--- config.mk ---
export PLATFORM = ihp-sg13g2
export DESIGN_NAME = tick_scheduler
export DESIGN_NICKNAME = d
export VERILOG_FILES = /design/src/rtl/tick_scheduler.sv
export SDC_FILE = /design/constraint.sdc
export NUM_CORES = 1
export LEC_CHECK = 0
export ABC_AREA = 0
export BUFFER_PORTS_ARGS = -buffer_cell sg13g2_buf_2
export CAP_MARGIN = 5
export CORE_MARGIN = 22
export CORE_UTILIZATION = 44
export CTS_BUF_LIST = sg13g2_buf_16
export CTS_CLUSTER_DIAMETER = 100
export CTS_CLUSTER_SIZE = 4
export DETAILED_ROUTE_END_ITERATION = 10
export PLACE_DENSITY = 0.68
export SETUP_SLACK_MARGIN = 0.4
export SKIP_LAST_GASP = 1
export SLEW_MARGIN = 20
export SYNTH_ARGS = -nofsm -noshare
export SYNTH_HDL_FRONTEND = slang
export SYNTH_SLANG_ARGS = --single-unit
--- constraint.sdc ---
create_clock -name clk -period 3.1 [get_ports clk]
set_clock_uncertainty 0.15 [all_clocks]
set_input_delay 0.62 -clock clk [delete_from_list [all_inputs] [get_ports clk]]
set_output_delay 0.62 -clock clk [all_outputs]
set_load 0.01 [all_outputs]
--- src/rtl/tick_scheduler.sv ---
// Shared-prescaler timer bank: NUM_CH programmable channels whose expiries are
// queued (depth 1) and dispatched as one-cycle enable pulses in round-robin order.
module tick_scheduler #(
   parameter int NUM_CH   = 4,
   parameter int PRESCALE = 100000,
   parameter int CNT_W    = 16
) (
   input  logic                      clk,
   input  logic                      rst_n,
   input  logic                      cfg_we,
   input  logic [$clog2(NUM_CH)-1:0] cfg_ch,
   input  logic [CNT_W-1:0]          cfg_period,
   input  logic                      cfg_oneshot,
   input  logic [NUM_CH-1:0]         ch_start,
   input  logic [NUM_CH-1:0]         ch_stop,
   input  logic                      overrun_clr,
   output logic                      tick,
   output logic [NUM_CH-1:0]         enable,
   output logic [NUM_CH-1:0]         ch_active,
   output logic [NUM_CH-1:0]         overrun,
   output logic                      dbg_state
);

   localparam int CW = $clog2(NUM_CH);
   localparam int PW = $clog2(PRESCALE);
   localparam logic [0:0] ST_IDLE  = 1'b0;
   localparam logic [0:0] ST_GRANT = 1'b1;

   logic [PW-1:0]                  presc_q, presc_d;
   logic                           tick_q, tick_d;
   logic [NUM_CH-1:0]              enable_q, enable_d;
   logic [NUM_CH-1:0]              active_q, active_d;
   logic [NUM_CH-1:0]              pending_q, pending_d;
   logic [NUM_CH-1:0]              overrun_q, overrun_d;
   logic [NUM_CH-1:0]              oneshot_q, oneshot_d;
   logic [NUM_CH-1:0][CNT_W-1:0]   period_q, period_d;
   logic [NUM_CH-1:0][CNT_W-1:0]   count_q, count_d;
   logic [CW-1:0]                  rr_q, rr_d;
   logic [0:0]                     state_q, state_d;

   logic                           grant, found;
   logic [CW:0]                    idx;
   logic [CW-1:0]                  sel;
   logic [NUM_CH-1:0]              dispatch;
   logic [NUM_CH-1:0]              cfg_hit, stop_v, start_v, match_v, expire_v, ovr_set;

   always_comb begin
      presc_d = (presc_q == PW'(PRESCALE - 1)) ? '0 : presc_q + 1'b1;
      tick_d  = (presc_q == PW'(PRESCALE - 1));
   end

   // Round-robin search starting at rr_q, wrapping modulo NUM_CH.
   always_comb begin
      grant = (state_q == ST_GRANT);
      sel   = rr_q;
      found = 1'b0;
      idx   = '0;
      for (int k = 0; k < NUM_CH; k++) begin
         idx = {1'b0, rr_q} + (CW+1)'(k);
         if (idx >= (CW+1)'(NUM_CH)) idx = idx - (CW+1)'(NUM_CH);
         if (!found && pending_q[idx[CW-1:0]]) begin
            sel   = idx[CW-1:0];
            found = 1'b1;
         end
      end
      dispatch = '0;
      rr_d     = rr_q;
      if (grant && found) begin
         dispatch[sel] = 1'b1;
         rr_d          = (sel == CW'(NUM_CH - 1)) ? '0 : sel + 1'b1;
      end
      enable_d = dispatch;
   end

   // Priority per channel: stop > start > tick counting.
   always_comb begin
      period_d  = period_q;
      oneshot_d = oneshot_q;
      count_d   = count_q;
      active_d  = active_q;
      pending_d = pending_q;
      cfg_hit   = '0;
      stop_v    = '0;
      start_v   = '0;
      match_v   = '0;
      expire_v  = '0;
      ovr_set   = '0;
      for (int i = 0; i < NUM_CH; i++) begin
         cfg_hit[i]  = cfg_we && (cfg_ch == CW'(i));
         stop_v[i]   = ch_stop[i] || (cfg_hit[i] && (cfg_period == '0) && active_q[i]);
         start_v[i]  = ch_start[i] && (period_q[i] != '0);
         match_v[i]  = (count_q[i] >= period_q[i] - 1'b1);
         expire_v[i] = tick_q && active_q[i] && !stop_v[i] && !start_v[i] && match_v[i];
         ovr_set[i]  = expire_v[i] && pending_q[i] && !dispatch[i];
         if (cfg_hit[i]) begin
            period_d[i]  = cfg_period;
            oneshot_d[i] = cfg_oneshot;
         end
         if (stop_v[i]) begin
            active_d[i] = 1'b0;
            count_d[i]  = '0;
         end else if (start_v[i]) begin
            active_d[i] = 1'b1;
            count_d[i]  = '0;
         end else if (tick_q && active_q[i]) begin
            count_d[i] = match_v[i] ? '0 : count_q[i] + 1'b1;
            if (match_v[i] && oneshot_q[i]) active_d[i] = 1'b0;
         end
         if (stop_v[i])        pending_d[i] = 1'b0;
         else if (expire_v[i]) pending_d[i] = 1'b1;
         else if (dispatch[i]) pending_d[i] = 1'b0;
      end
      overrun_d = (overrun_q & ~{NUM_CH{overrun_clr}}) | ovr_set;
      state_d   = (pending_d != '0) ? ST_GRANT : ST_IDLE;
   end

   always_ff @(posedge clk or negedge rst_n) begin
      if (!rst_n) begin
         presc_q   <= '0;
         tick_q    <= 1'b0;
         enable_q  <= '0;
         active_q  <= '0;
         pending_q <= '0;
         overrun_q <= '0;
         oneshot_q <= '0;
         period_q  <= '0;
         count_q   <= '0;
         rr_q      <= '0;
         state_q   <= ST_IDLE;
      end else begin
         presc_q   <= presc_d;
         tick_q    <= tick_d;
         enable_q  <= enable_d;
         active_q  <= active_d;
         pending_q <= pending_d;
         overrun_q <= overrun_d;
         oneshot_q <= oneshot_d;
         period_q  <= period_d;
         count_q   <= count_d;
         rr_q      <= rr_d;
         state_q   <= state_d;
      end
   end

   assign tick      = tick_q;
   assign enable    = enable_q;
   assign ch_active = active_q;
   assign overrun   = overrun_q;
   assign dbg_state = state_q;

endmodule

--- ihp-sg13g2_excerpts/config.mk ---
# Some lines of ihp-sg13g2/config.mk
# The design's config.mk overrides what is set with ?=.
export DONT_USE_CELLS += \
sg13g2_lgcp_1 \
sg13g2_sighold \
sg13g2_slgcp_1 \
sg13g2_dfrbp_2
export IO_PLACER_V ?= Metal2
export IO_PLACER_H ?= Metal3
export MIN_ROUTING_LAYER    ?= Metal2
export MAX_ROUTING_LAYER    ?= Metal5
--- ihp-sg13g2_excerpts/tech.lef ---
# Some lines of ihp-sg13g2/lef/sg13g2_tech.lef
LAYER Metal1
  TYPE ROUTING ;
  DIRECTION HORIZONTAL ;
  PITCH 0.42 ;
  WIDTH 0.16 ;
END Metal1
LAYER Metal2
  TYPE ROUTING ;
  DIRECTION VERTICAL ;
  PITCH 0.48 ;
  WIDTH 0.20 ;
END Metal2
LAYER Metal3
  TYPE ROUTING ;
  DIRECTION HORIZONTAL ;
  PITCH 0.42 ;
  WIDTH 0.20 ;
END Metal3
LAYER Metal4
  TYPE ROUTING ;
  DIRECTION VERTICAL ;
  PITCH 0.48 ;
  WIDTH 0.20 ;
END Metal4
LAYER Metal5
  TYPE ROUTING ;
  DIRECTION HORIZONTAL ;
  PITCH 0.42 ;
  WIDTH 0.20 ;
END Metal5
# Some lines of ihp-sg13g2/lef/sg13g2_stdcell.lef
SITE CoreSite
  CLASS CORE ;
  SIZE 0.48 BY 3.78 ;
END CoreSite
--- ihp-sg13g2_excerpts/setRC.tcl ---
# Some lines of ihp-sg13g2/setRC.tcl
# Resistance in kohm and capacitance in pF, per um of wire. Final timing uses extracted values instead.
set_layer_rc -layer Metal2 -resistance 2.53519E-03 -capacitance 1.69121E-04
set_layer_rc -layer Metal3 -resistance 1.54329E-03 -capacitance 1.82832E-04
set_layer_rc -layer Metal4 -resistance 6.31424E-04 -capacitance 1.66454E-04
set_layer_rc -layer Metal5 -resistance 6.84051E-04 -capacitance 8.57431E-05
set_wire_rc -signal -resistance 2.07259E-03 -capacitance 1.73072E-04
set_wire_rc -clock -resistance 2.48603E-03 -capacitance 1.44812E-04
--- ihp-sg13g2_excerpts/cells.lib ---
/* An excerpt, not the whole library; the values are those that the flow read. It holds, for a
   selection of cell families, the type with the most instances after synthesis (run 1). It also
   covers part of the worst setup path after synthesis (run 1). Delay tables are given for some arcs
   of that path. Of an arc's conditions, only those that set its delay on the path are kept. Other
   cells, attributes and tables are omitted. */
/* ihp-sg13g2/lib/sg13g2_stdcell_typ_1p20V_25C.lib */
library (sg13g2_stdcell_typ_1p20V_25C) {
  delay_model : table_lookup;
  capacitive_load_unit (1,pf);
  leakage_power_unit : "1pW";
  time_unit : "1ns";
  voltage_unit : "1V";
  nom_temperature : 25;
  nom_voltage : 1.2;
  operating_conditions (sg13g2_stdcell_typ_1p20V_25C) {
    process : 1;
    temperature : 25;
    voltage : 1.2;
  }
  lu_table_template (TIMING_DELAY_7x7ds1) {
    variable_1 : input_net_transition;
    variable_2 : total_output_net_capacitance;
  }
  cell (sg13g2_a21oi_1) {
    area : 9.072;
    pin (Y) {
      direction : "output";
      function : "!((A1*A2)+B1)";
      max_capacitance : 0.3;
      timing () {
        related_pin : "B1";
        timing_sense : negative_unate;
        timing_type : combinational;
        when : "(A1 * !A2)";
        cell_fall (TIMING_DELAY_7x7ds1) {
          index_1 ("0.0186, 0.0966, 0.174, 0.3294, 0.6408, 1.263, 2.5074");
          index_2 ("0.001, 0.0234, 0.039, 0.0648, 0.108, 0.18, 0.3");
          values ( \
            "0.0222611, 0.0743531, 0.10908, 0.166455, 0.262454, 0.422416, 0.68893", \
            "0.0440485, 0.120523, 0.158282, 0.216673, 0.31273, 0.47274, 0.739557", \
            "0.0556424, 0.155019, 0.199287, 0.263072, 0.361697, 0.521813, 0.78804", \
            "0.0705636, 0.206756, 0.263456, 0.340963, 0.451861, 0.618426, 0.885465", \
            "0.0902977, 0.282609, 0.35997, 0.462048, 0.600134, 0.793414, 1.07854", \
            "0.11463, 0.387467, 0.498386, 0.638619, 0.826027, 1.07259, 1.41312", \
            "0.142128, 0.521548, 0.682962, 0.887897, 1.14802, 1.48885, 1.93339" \
          );
        }
      }
    }
    pin (A1) {
      direction : "input";
      capacitance : 0.00301392;
    }
    pin (A2) {
      direction : "input";
      capacitance : 0.00304949;
    }
    pin (B1) {
      direction : "input";
      capacitance : 0.00287829;
    }
  }
  cell (sg13g2_buf_1) {
    area : 7.2576;
    pin (X) {
      direction : "output";
      function : "A";
      max_capacitance : 0.3;
      timing () {
        related_pin : "A";
        timing_sense : positive_unate;
        timing_type : combinational;
        cell_rise (TIMING_DELAY_7x7ds1) {
          index_1 ("0.0186, 0.0966, 0.174, 0.3294, 0.6408, 1.263, 2.5074");
          index_2 ("0.001, 0.0234, 0.039, 0.0648, 0.108, 0.18, 0.3");
          values ( \
            "0.0497009, 0.115315, 0.158891, 0.230819, 0.350969, 0.551218, 0.884669", \
            "0.0829743, 0.149228, 0.192875, 0.26469, 0.385024, 0.585176, 0.91895", \
            "0.103788, 0.170779, 0.214343, 0.286279, 0.406452, 0.606907, 0.940268", \
            "0.132908, 0.202704, 0.246186, 0.317797, 0.437829, 0.63809, 0.971759", \
            "0.172056, 0.249008, 0.292117, 0.363637, 0.483223, 0.683356, 1.01661", \
            "0.224761, 0.315172, 0.358203, 0.429152, 0.5489, 0.747993, 1.08054", \
            "0.295565, 0.406667, 0.45348, 0.525325, 0.64542, 0.845755, 1.1786" \
          );
        }
      }
    }
    pin (A) {
      direction : "input";
      capacitance : 0.00226339;
    }
  }
  cell (sg13g2_dfrbpq_1) {
    area : 48.9888;
    cell_leakage_power : 510.516;
    pin (Q) {
      direction : "output";
      function : "IQ";
      max_capacitance : 0.3;
    }
    pin (CLK) {
      direction : "input";
      capacitance : 0.00276968;
    }
    pin (D) {
      direction : "input";
      capacitance : 0.00141962;
    }
    pin (RESET_B) {
      direction : "input";
      capacitance : 0.00508666;
    }
    ff (IQ,IQN) {
      clear : "RESET_B'";
      clocked_on : "CLK";
      next_state : "D";
    }
  }
  cell (sg13g2_nand2_1) {
    area : 7.2576;
    cell_leakage_power : 81.2456;
    pin (Y) {
      direction : "output";
      function : "!(A*B)";
      max_capacitance : 0.3;
    }
    pin (A) {
      direction : "input";
      capacitance : 0.00288593;
    }
    pin (B) {
      direction : "input";
      capacitance : 0.00297812;
    }
  }
  cell (sg13g2_nor4_1) {
    area : 10.8864;
    pin (Y) {
      direction : "output";
      function : "!(A+B+C+D)";
      max_capacitance : 0.3;
      timing () {
        related_pin : "A";
        timing_sense : negative_unate;
        timing_type : combinational;
        cell_rise (TIMING_DELAY_7x7ds1) {
          index_1 ("0.0186, 0.0966, 0.174, 0.3294, 0.6408, 1.263, 2.5074");
          index_2 ("0.001, 0.0234, 0.039, 0.0648, 0.108, 0.18, 0.3");
          values ( \
            "0.11587, 0.382602, 0.56597, 0.868755, 1.37557, 2.22015, 3.62772", \
            "0.141161, 0.408673, 0.592505, 0.895954, 1.40331, 2.24826, 3.6561", \
            "0.158012, 0.427982, 0.612178, 0.915749, 1.42368, 2.26837, 3.67606", \
            "0.18102, 0.462158, 0.646941, 0.950795, 1.46273, 2.30383, 3.71338", \
            "0.208862, 0.519243, 0.710474, 1.01744, 1.52613, 2.37165, 3.78028", \
            "0.236476, 0.607658, 0.814623, 1.13724, 1.65633, 2.50466, 3.91235", \
            "0.267911, 0.735866, 0.97832, 1.33281, 1.88841, 2.76148, 4.1777" \
          );
        }
      }
    }
    pin (A) {
      direction : "input";
      capacitance : 0.00298675;
    }
    pin (B) {
      direction : "input";
      capacitance : 0.003003;
    }
    pin (C) {
      direction : "input";
      capacitance : 0.00297233;
    }
    pin (D) {
      direction : "input";
      capacitance : 0.00283259;
    }
  }
  cell (sg13g2_o21ai_1) {
    area : 9.072;
    cell_leakage_power : 126.64;
    pin (Y) {
      direction : "output";
      function : "!((A1+A2)*B1)";
      max_capacitance : 0.3;
    }
    pin (A1) {
      direction : "input";
      capacitance : 0.00337155;
    }
    pin (A2) {
      direction : "input";
      capacitance : 0.0033406;
    }
    pin (B1) {
      direction : "input";
      capacitance : 0.00320963;
    }
  }
}
Cells and area after synthesis (run 1), for the excerpt's cell types
{"cell_type": "dfrbpq_1", "n": 169, "area_um2": 8279.1}
{"cell_type": "nand2_1", "n": 118, "area_um2": 856.4}
{"cell_type": "o21ai_1", "n": 109, "area_um2": 988.8}
{"cell_type": "buf_1", "n": 86, "area_um2": 624.2}
{"cell_type": "a21oi_1", "n": 76, "area_um2": 689.5}
{"cell_type": "nor4_1", "n": 23, "area_um2": 250.4}
{"cell_type": "types not in the excerpt (33)", "n": 730, "area_um2": 8233.1}
{"cell_type": "all cells", "n": 1311, "area_um2": 19921.5}

Cell delays on the worst setup path before layout (run 1)
No wires, ideal clock.
{"block": "synth_launch", "path_type": "input-to-reg", "input_arrival_ns": 0.6200}
{"cell_type": "nor4_1", "arc": "A -> Y", "edge_in_out": "fall -> rise", "in_slew_ns": 0.0000, "load_cap_pF": 0.0026, "arc_delay_ns": 0.1283, "out_arrival_ns": 0.7483}
{"cell_type": "and4_1", "arc": "D -> X", "edge_in_out": "rise -> rise", "in_slew_ns": 0.1057, "load_cap_pF": 0.0023, "arc_delay_ns": 0.1748, "out_arrival_ns": 0.9231}
{"cell_type": "buf_1", "arc": "A -> X", "edge_in_out": "rise -> rise", "in_slew_ns": 0.0371, "load_cap_pF": 0.0142, "arc_delay_ns": 0.0964, "out_arrival_ns": 1.0196}
{"cell_type": "a21o_1", "arc": "A1 -> X", "edge_in_out": "rise -> rise", "in_slew_ns": 0.0677, "load_cap_pF": 0.0104, "arc_delay_ns": 0.1332, "out_arrival_ns": 1.1528}
{"cell_type": "a21oi_1", "arc": "B1 -> Y", "edge_in_out": "rise -> fall", "in_slew_ns": 0.0575, "load_cap_pF": 0.0087, "arc_delay_ns": 0.0553, "out_arrival_ns": 1.2080}
{"cell_type": "a21oi_1", "arc": "A2 -> Y", "edge_in_out": "fall -> rise", "in_slew_ns": 0.0726, "load_cap_pF": 0.0108, "arc_delay_ns": 0.1333, "out_arrival_ns": 1.3413}
{"cell_type": "and4_1", "arc": "D -> X", "edge_in_out": "rise -> rise", "in_slew_ns": 0.1194, "load_cap_pF": 0.0023, "arc_delay_ns": 0.1785, "out_arrival_ns": 1.5198}
{"cell_type": "buf_1", "arc": "A -> X", "edge_in_out": "rise -> rise", "in_slew_ns": 0.0368, "load_cap_pF": 0.0170, "arc_delay_ns": 0.1043, "out_arrival_ns": 1.6241}
{"cell_type": "and4_1", "arc": "D -> X", "edge_in_out": "rise -> rise", "in_slew_ns": 0.0784, "load_cap_pF": 0.0113, "arc_delay_ns": 0.1993, "out_arrival_ns": 1.8234}
{"cell_type": "nand3_1", "arc": "C -> Y", "edge_in_out": "rise -> fall", "in_slew_ns": 0.0710, "load_cap_pF": 0.0073, "arc_delay_ns": 0.1136, "out_arrival_ns": 1.9370}
{"cell_type": "or2_1", "arc": "B -> X", "edge_in_out": "fall -> fall", "in_slew_ns": 0.0984, "load_cap_pF": 0.0030, "arc_delay_ns": 0.1244, "out_arrival_ns": 2.0614}
{"cell_type": "a21oi_1", "arc": "A2 -> Y", "edge_in_out": "fall -> rise", "in_slew_ns": 0.0295, "load_cap_pF": 0.0014, "arc_delay_ns": 0.0613, "out_arrival_ns": 2.1227}
{"block": "synth_capture", "arrival_time_ns": 2.1227, "required_time_ns": 2.8250, "path_slack_ns": 0.7023}

==> results of run 1 <==
-- repair_timing --
action	in CTS	in global routing
endpoints found under the hold margin	0	0
setup buffers	0	10
setup endpoints to repair	1	39
resized for setup	0	2
pin swaps	1	8
-- state kept, by name, summed over array words and instances, names as in the netlist --
register	cells
oneshot_q	4
rr_q	2
count_q	64
enable	4
dbg_state	1
pending_q	4
tick	1
ch_active	4
period_q	64
overrun	4
presc_q	17
-- final timing paths --
check                          startpoint     endpoint  slack, ns  depth (start not counted)
setup / recovery           cfg_period[13]  count_q[31]       0.59                         11
hold / removal                 presc_q[3]   presc_q[3]       0.13                          1
setup reg to reg             period_q[18]  count_q[31]       0.67                         13
hold reg to reg                presc_q[3]   presc_q[3]       0.13                          1
max in group asynchronous           rst_n  count_q[57]       1.59                          4
min in group asynchronous           rst_n   presc_q[2]       0.60                          2
-- per-stage QoR --
stage	utilization	instance area, sq um
2_1_floorplan	-	19900
3_3_place_gp	0.433	19500
3_5_place_dp	0.433	19500
4_1_cts	0.484	21800
5_1_grt	0.486	21900
6_report	0.486	21900
-- routing by layer --
metal   up-vias  part of all wire  track usage  wire, um
Metal3      235              0.44        0.119     16500
Metal4        3             0.037      0.00240      1410
Metal2     4215              0.53        0.194     19800
Metal5        -           0.00037            0        14
Metal1     4736                 -            -         -
-- report_power, final --
group / switching, uW / internal, uW / total, uW
logic: 319 / 268 / 588
clock network: 871 / 2300 / 3170
registers: 165 / 3150 / 3310
-- cell families (layout without fill, tap and decap cells) --
family,after synthesis,after routing
AOI/OAI and AO/OA,257,257
xor gates and xnor gates,78,78
buffers and inverters,200,256
DFF,169,169
muxes,61,61
and+or+nand+nor,546,546
-- cells in the final DEF, fill, tap and decap left out, types with 13 or more instances in the layout --
cell type and count:
a21o_1 19, a21oi_1 76, a221oi_1 35, a22oi_1 17
and2_1 31, buf_1 73, buf_16 49, buf_2 50
dfrbpq_1 169, inv_1 84, mux2_1 60, nand2_1 118
nand2b_1 44, nand3_1 49, nand4_1 23, nor2_1 91
nor2b_1 42, nor3_1 42, nor3_2 14, nor4_1 23
o21ai_1 109, or2_1 13, xnor2_1 50, xor2_1 28
-- critical path, cell delays in order --
cell,delay [ns]
buf_2,0.11
nor4_1,0.25
and4_1,0.32
a21o_1,0.18
a21oi_1,0.07
a21oi_1,0.17
and4_1,0.26
and4_1,0.22
nand3_1,0.12
or2_1,0.13
a21oi_1,0.07
-- final cells by class --
| cell class | count | area [sq um] | share of cell area |
|---|---|---|---|
| inverter | 75 | 408 | 0.0187 |
| clock buffer | 49 | 2220 | 0.102 |
| multi-input combinational | 942 | 9920 | 0.454 |
| timing repair buffer | 123 | 983 | 0.0450 |
| clock inverter | 9 | 49.0 | 0.00224 |
| sequential | 169 | 8280 | 0.379 |
==> qor.csv, run 1 <==
stage,metric,value,unit
run_status,status,"complete, but fails checks",
run_status,failing checks,max-fanout violations,
sta,final worst-path cycle share,0.810,
sta,Slew @ Worst Pin,0.401,ns
routing,vias after detailed routing,9189,
pwr,PwrDens,323,nW/um^2
routing,DR vias/cell,6.72,
routing,DRC Markers,0,
routing,antenna-violating nets left,0,
synthesis,synthesized area per cell,15.2,sq um
finish,share of cells above drive strength 1,0.0929,
pwr,Tot Pwr,7070,uW
floorplanning,die area,65900,sq um
global_routing,GR Util All Layers,0.0768,
synthesis,mux cell area share after synthesis,0.0556,
sta,Hold WS,0.129,ns
sta,# setup viols final,0,
sta,Hold Fails Final Rpt,0,
critical_path,CP Capture Type,flop,
clocking,clock transition at the registers of the reported paths,0.02,ns
global_routing,vias in the first global route,9203,
global_routing,global-route wire length before repair,60100,um
min_path,HP Class,flop to flop,
clocking,Clock Latency Late Sink,0.30,ns
clocking,Post-CTS Hold Fix Bufs,0,
floorplanning,tapcell count,0,
clocking,worst-case clock buffer depth,3,
sta,Max-Slew Margin vs Limit,0.840,
routing,routed len/inst,27.6,um
routing,Initial DRC Count,461,
synthesis,"FF+latch count, synth",169,
synthesis,largest area contributor in the netlist,dfrbpq_1,
pwr,Leakage,1.58,uW
floorplanning,Site Rows,56,
sta,fmax,398,MHz
global_routing,total gr overflow,0,
synthesis,Compound-Gate Fraction of Synth Area,0.132,
sta,"Slew Viols, Final",0,
finish,antenna cells,0,
flow_run,number of max-cap violations,0,
finish,Filler cells,2560,
sta,setup TNS,0,ns
critical_path,"Max FO, Critical Path",5,
floorplanning,die width,257,um
place,Setup WS pre-CTS,0.325,ns
sta,Tmin final,2.51,ns
sta,max-fanout violation count,1,
clocking,htree depth,5,
clocking,TritonCTS sink count,169,
finish,Area growth syn-to-layout,9.75,%
clocking,Num CTS Buffers,49,
clocking,clk root buf,buf_16,
synthesis,top-count cell post-synth,dfrbpq_1,
pwr,Peak VDD IR,5800,uV
synthesis,Post-Syn Nets,1342,
sta,RSZ-0062 raised after global routing,false,
synthesis,synth top area cells,"dfrbpq_1 42%, mux2_1 5.5%, o21ai_1 5.0%, nand2_1 4.3%, xnor2_1 3.6%",
synthesis,"Seq/Total Area, Yosys",0.416,
place,GPL Wtd Cong,0.470,
critical_path,critical path required time,3.11,ns
synthesis,cell area after synthesis,19900,sq um
floorplanning,# IOs,45,
sta,fin worst setup slack,0.589,ns
critical_path,Critical Setup Path Class,input port to flop,
critical_path,startpoint types,input port,
place,placed cell count,1299,
synthesis,synth cell count leaders,"169 x dfrbpq_1, 118 x nand2_1, 109 x o21ai_1, 91 x nor2_1, 86 x buf_1",
synthesis,Post-synth top flop,dfrbpq_1,
synthesis,Simple-Gate Fraction of Synth Area,0.254,
floorplanning,initial core utilization,0.443,
floorplanning,die height,257,um
clocking,CTS tree,done,
synthesis,largest family of logic cells by synthesized area,simple AND/OR/NAND/NOR gates,
finish,final cell count without fillers,1367,
critical_path,"Arr. time, crit path",2.52,ns
synthesis,Synth Instances,1311,
routing,Pre-antenna DRT Iters,4,
synthesis,share of the synthesized area in the top cell type,0.416,
global_routing,initial antenna violation count,0,
synthesis,warning count from the yosys run,1,
finish,Layout Nets,1391,
routing,final wirelength,37700,um
place,IO Port Bufs,44,
synthesis,post-synthesis xor/xnor area fraction,0.0568,
place,Detail Placement HPWL,28400,um
synthesis,Netlist cell types,39,
floorplanning,Core ar.,45000,sq um
global_routing,largest net degree at the start of global routing,17,
Power figures use the tool's default switching activity.
==> inputs of run 2 (changes only) <==
==> constraint.sdc (replaced) <==
create_clock -name clk -period 2.33 [get_ports clk]
set_clock_uncertainty 0.15 [all_clocks]
set_input_delay 0.466 -clock clk [delete_from_list [all_inputs] [get_ports clk]]
set_output_delay 0.466 -clock clk [all_outputs]
set_load 0.01 [all_outputs]
==> qor.csv, run 2 (same netlist as run 1, synthesis figures left out) <==
stage,metric,value,unit
critical_path,critical path required time,2.34,ns
pwr,Leakage,1.49,uW
finish,final cell count without fillers,1493,
place,placed cell count,1357,
finish,Area growth syn-to-layout,19.2,%
clocking,htree depth,5,
clocking,worst-case clock buffer depth,3,
clocking,Clock Latency Late Sink,0.29,ns
sta,RSZ-0062 raised after global routing,true,
floorplanning,die area,65900,sq um
sta,Max-Slew Margin vs Limit,0.849,
sta,final worst-path cycle share,0.915,
finish,Filler cells,2472,
routing,final wirelength,41200,um
global_routing,GR Util All Layers,0.0826,
place,GPL Wtd Cong,0.480,
flow_run,number of max-cap violations,0,
floorplanning,die width,257,um
critical_path,Crit path largest cell delay,0.21,ns
sta,"Slew Viols, Final",0,
routing,routed len/inst,27.6,um
clocking,Post-CTS Hold Fix Bufs,0,
floorplanning,tapcell count,0,
run_status,failing checks,max-fanout violations,
finish,share of cells above drive strength 1,0.193,
critical_path,"Arr. time, crit path",2.14,ns
sta,Tmin final,2.13,ns
sta,fmax,469,MHz
critical_path,"Max FO, Critical Path",8,
place,dpl cell area,20200,sq um
critical_path,CP max stage cell,and3_2,
floorplanning,die height,257,um
global_routing,total gr overflow,0,
floorplanning,initial core utilization,0.443,
place,IO Port Bufs,44,
sta,Slew @ Worst Pin,0.379,ns
sta,Hold Fails Final Rpt,0,
global_routing,vias in the first global route,9635,
finish,largest registers,"count_q (64), period_q (64), presc_q (17)",
finish,multi-input logic area,10400,sq um
critical_path,startpoint types,flop,
pwr,Tot Pwr,9570,uW
run_status,status,"complete, but fails checks",
floorplanning,Site Rows,56,
finish,"commonest non-fill, non-tap cell in the layout",dfrbpq_1,
critical_path,CP Capture Type,flop,
sta,# setup viols final,0,
floorplanning,Core ar.,45000,sq um
sta,max-fanout violation count,1,
routing,Pre-antenna DRT Iters,4,
clocking,clk root buf,buf_16,
routing,antenna-violating nets left,0,
critical_path,worst-path cell chain,nor4_2 > and3_2 > mux2_1 > a21o_2 > nor4_2 > nand2_1 > a21o_1 > a221oi_1 > and2_2 > buf_8 > nor3_2,
routing,DR vias/cell,6.55,
clocking,Num CTS Buffers,49,
pwr,Peak VDD IR,6440,uV
global_routing,global-route wire length before repair,63700,um
finish,"Core Util, Final",0.528,
global_routing,initial antenna violation count,0,
sta,Hold WS,0.129,ns
routing,Initial DRC Count,546,
floorplanning,# IOs,45,
finish,most frequent cells in the layout,"154 x dfrbpq_1, 148 x buf_1, 110 x nand2_1, 109 x o21ai_1, 84 x inv_1",
place,Detail Placement HPWL,30200,um
finish,Layout Nets,1517,
critical_path,CP dominant cell by count,nor4_2,
critical_path,Critical Setup Path Class,flop to flop,
clocking,CTS tree,done,
min_path,HP Class,flop to flop,
finish,FF/Latch Area,8310,sq um
routing,vias after detailed routing,9773,
finish,antenna cells,0,
clocking,clock transition at the registers of the reported paths,0.02,ns
routing,DRC Markers,0,
pwr,PwrDens,403,nW/um^2
global_routing,largest net degree at the start of global routing,17,
finish,finished layout cell area,23800,sq um
clocking,TritonCTS sink count,169,
==> run 2: cell count changes in the layout (fill, tap and decap cells not counted), moves of 13 or more <==
cell and delta:
a21oi_1 -13, buf_8 +21, dfrbpq_1 -15, nor2_2 +40
nor2_1 -40, buf_2 +24, dfrbpq_2 +15, buf_1 +75
a21oi_2 +13
==> run 2: worst paths after layout <==
path                                  start     endpoint  slack [ns]  cells after the start
worst max register to register  period_q[5]  count_q[11]        0.20                     11
min in group asynchronous             rst_n  count_q[37]        0.43                      2
max in group asynchronous             rst_n  count_q[52]        1.14                      3
worst max-delay path            period_q[5]  count_q[11]        0.20                     11
worst min register to register   presc_q[0]   presc_q[0]        0.13                      1
worst min-delay path             presc_q[0]   presc_q[0]        0.13                      1
==> run 2: per-layer routing <==
layer | track usage | vias up | wire length (um)
Metal5 | 0 | - | 30
Metal1 | - | 4997 | -
Metal3 | 0.125 | 292 | 17100
Metal2 | 0.214 | 4479 | 22300
Metal4 | 0.00180 | 5 | 1820
==> run 2: critical path: cells and delay by family, from the launching register on <==
family	cells	cell delay [ns]
buffers and inverters	1	0.11
AND/OR/NAND/NOR	6	0.92
multiplexers	1	0.17
flip-flops	1	0.19
AO/OA/AOI/OAI	3	0.47
==> run 2: through the flow <==
stage	worst slack, ns	TNS, ns
2_1_floorplan	0.234	0
3_3_place_gp	-0.125	-0.239
3_5_place_dp	-0.106	-0.262
4_1_cts	0.256	0
5_1_grt	0.0794	0
6_report	0.199	0
==> run 2: final cells by class <==
cell class | instances | share of cell area
timing repair buffer | 249 | 0.0993
inverter | 75 | 0.0172
clock inverter | 9 | 0.00206
clock buffer | 49 | 0.0936
sequential | 169 | 0.350
multi-input combinational | 942 | 0.438
==> run 2: where the power goes <==
part           switching (uW)  internal [uW]
Combinational             515            460
Clock                    1160           3060
Sequential                181           4200
Total                    1860           7720
==> run 2: repair_timing <==
action	in CTS	in global routing
hold endpoints to repair	0	0
setup endpoints to repair	77	76
pin swaps	103	50
setup buffers	68	10
resized for setup	97	33
==> inputs of run 3 (changes only) <==
==> constraint.sdc (replaced) <==
create_clock -name clk -period 2.33 [get_ports clk]
set_clock_uncertainty 0.15 [all_clocks]
set_input_delay 0.233 -clock clk [delete_from_list [all_inputs] [get_ports clk]]
set_output_delay 0.233 -clock clk [all_outputs]
set_load 0.01 [all_outputs]
==> qor.csv, run 3 (same netlist as run 1, synthesis figures left out) <==
stage,metric,value,unit
routing,DRC Markers,0,
sta,"Slew Viols, Final",0,
min_path,hold_sp,ch_start[1],
place,IO Port Bufs,44,
clocking,htree depth,5,
critical_path,startpoint types,flop,
place,placed cell count,1345,
pwr,Leakage,1.50,uW
floorplanning,Core ar.,45000,sq um
global_routing,initial antenna violation count,0,
sta,Hold Fails Final Rpt,0,
floorplanning,die width,257,um
pwr,PwrDens,406,nW/um^2
critical_path,r2r endpoint,count_q[4],
finish,Layout Nets,1531,
floorplanning,die area,65900,sq um
sta,final worst-path cycle share,0.899,
critical_path,reg2reg path depth,13,
critical_path,critical path required time,2.33,ns
flow_run,number of max-cap violations,0,
floorplanning,# IOs,45,
routing,final wirelength,41900,um
routing,routed len/inst,27.8,um
routing,vias after detailed routing,9898,
finish,largest registers,"count_q (64), period_q (64), presc_q (17)",
critical_path,"Arr. time, crit path",2.10,ns
critical_path,Critical Setup Path Class,flop to flop,
min_path,worst hold stages,3,
sta,RSZ-0062 raised after global routing,true,
sta,fmax,477,MHz
clocking,CTS tree,done,
clocking,worst-case clock buffer depth,3,
place,GPL Wtd Cong,0.488,
finish,"Core Util, Final",0.526,
sta,setup TNS,0,ns
global_routing,largest net degree at the start of global routing,17,
finish,antenna cells,0,
routing,antenna-violating nets left,0,
global_routing,GR peak layer,Metal2,
global_routing,Metal2 GRT Util,0.220,
routing,WL Metal3,17100,um
run_status,status,"complete, but fails checks",
sta,# setup viols final,0,
floorplanning,die height,257,um
finish,final cell count without fillers,1508,
routing,Initial DRC Count,593,
routing,wire length on Metal2,22700,um
sta,Tmin final,2.10,ns
critical_path,FF-to-FF Start,period_q[2],
critical_path,internal reg-to-reg setup slack,0.23,ns
finish,Area growth syn-to-layout,18.7,%
critical_path,CP Capture Type,flop,
floorplanning,Site Rows,56,
sta,Slew @ Worst Pin,0.449,ns
sta,max-fanout violation count,1,
clocking,clk root buf,buf_16,
global_routing,Metal4 GRT Util,0.00120,
critical_path,"Max FO, Critical Path",8,
floorplanning,tapcell count,0,
finish,share of cells above drive strength 1,0.182,
place,Detail Placement HPWL,30100,um
global_routing,vias in the first global route,9334,
routing,DR vias/cell,6.56,
clocking,clock transition at the registers of the reported paths,0.02,ns
min_path,Worst Hold Path EP,ch_active[1],
routing,Pre-antenna DRT Iters,5,
finish,most frequent cells in the layout,"170 x buf_1, 144 x dfrbpq_1, 109 x o21ai_1, 108 x nand2_1, 85 x inv_1",
global_routing,GR Util All Layers,0.0828,
run_status,failing checks,max-fanout violations,
clocking,Clock Latency Late Sink,0.29,ns
global_routing,global-route wire length before repair,64100,um
global_routing,Metal3 Track Usage GR,0.121,
global_routing,total gr overflow,0,
sta,Max-Slew Margin vs Limit,0.821,
routing,Metal4 routed WL,2020,um
finish,"commonest non-fill, non-tap cell in the layout",buf_1,
pwr,Peak VDD IR,5720,uV
clocking,Num CTS Buffers,49,
clocking,TritonCTS sink count,169,
floorplanning,initial core utilization,0.443,
min_path,HP Class,input port to flop,
[run 3: changes by cell type in the layout (fill, tap and decap cells not counted), moves of 3 or more]
cell,before,now
nor2_2,41,28
dfrbpq_2,15,25
nor2_1,51,64
dfrbpq_1,154,144
buf_8,21,13
buf_4,5,2
buf_1,148,170
[run 3: how the worst max path moves through the flow]
| stage | from | endpoint | slack (ns) | depth (start not counted) |
|---|---|---|---|---|
| floorplan | period_q[5] | count_q[10] | 0.23 | 14 |
| global placement | cfg_period[12] | count_q[31] | 0.06 | 11 |
| detailed placement | cfg_period[12] | count_q[31] | 0.002 | 11 |
| CTS | period_q[2] | count_q[4] | 0.26 | 11 |
| global route | period_q[2] | count_q[2] | 0.04 | 12 |
| finish | period_q[2] | count_q[4] | 0.23 | 13 |
[run 3: layout make-up]
| type | instances | area, sq um |
|---|---|---|
| clock buffers | 49 | 2220 |
| clock inverters | 10 | 54.4 |
| fillers | 2464 | 21400 |
| inverters | 75 | 408 |
| multi-input cells | 942 | 10400 |
| flip-flops and latches | 169 | 8320 |
| repair buffers | 263 | 2290 |
[run 3: worst max-delay path: stages, from the launching register on]
cell	delay [ns]
dfrbpq_2	0.20
buf_1	0.08
nor2b_1	0.13
a21oi_1	0.08
a221oi_1	0.23
a21oi_1	0.07
or3_2	0.20
and2_1	0.08
a221oi_1	0.19
buf_2	0.14
a21oi_2	0.06
and2_2	0.13
buf_8	0.10
nor3_1	0.10
[run 3: through the flow]
| step | cell area, sq um | hold WS [ns] | power, uW | worst slack (ns) |
|---|---|---|---|---|
| 2_1_floorplan | 20100 | 0.109 | 5060 | 0.234 |
| 5_1_grt | 23700 | 0.0136 | 9870 | 0.0423 |
| 3_3_place_gp | 20000 | 0.119 | 5210 | 0.0625 |
| 3_5_place_dp | 20000 | 0.127 | 5230 | 0.00226 |
| 6_report | 23700 | 0.0429 | 9600 | 0.234 |
| 4_1_cts | 23300 | 0.00984 | 9560 | 0.255 |
[run 3: routing by layer]
metal / up-vias / share of wire
Metal1: 5011 / -
Metal2: 4529 / 0.54
Metal3: 352 / 0.41
Metal4: 6 / 0.048
Metal5: - / 0.0011
[run 3: power by group]
group / internal [uW] / switching [uW]
Clock: 3060 / 1160
Sequential: 4210 / 185
Combinational: 452 / 531
[run 3: repair_timing]
| item | 4_1_cts | 5_1_grt |
|---|---|---|
| endpoints found under the hold margin | 2 | 0 |
| setup buffers | 80 | 22 |
| endpoints found under the setup margin | 76 | 76 |
| hold buffers | 2 | 0 |
| pin swaps | 76 | 51 |
| gates resized for setup | 84 | 41 |
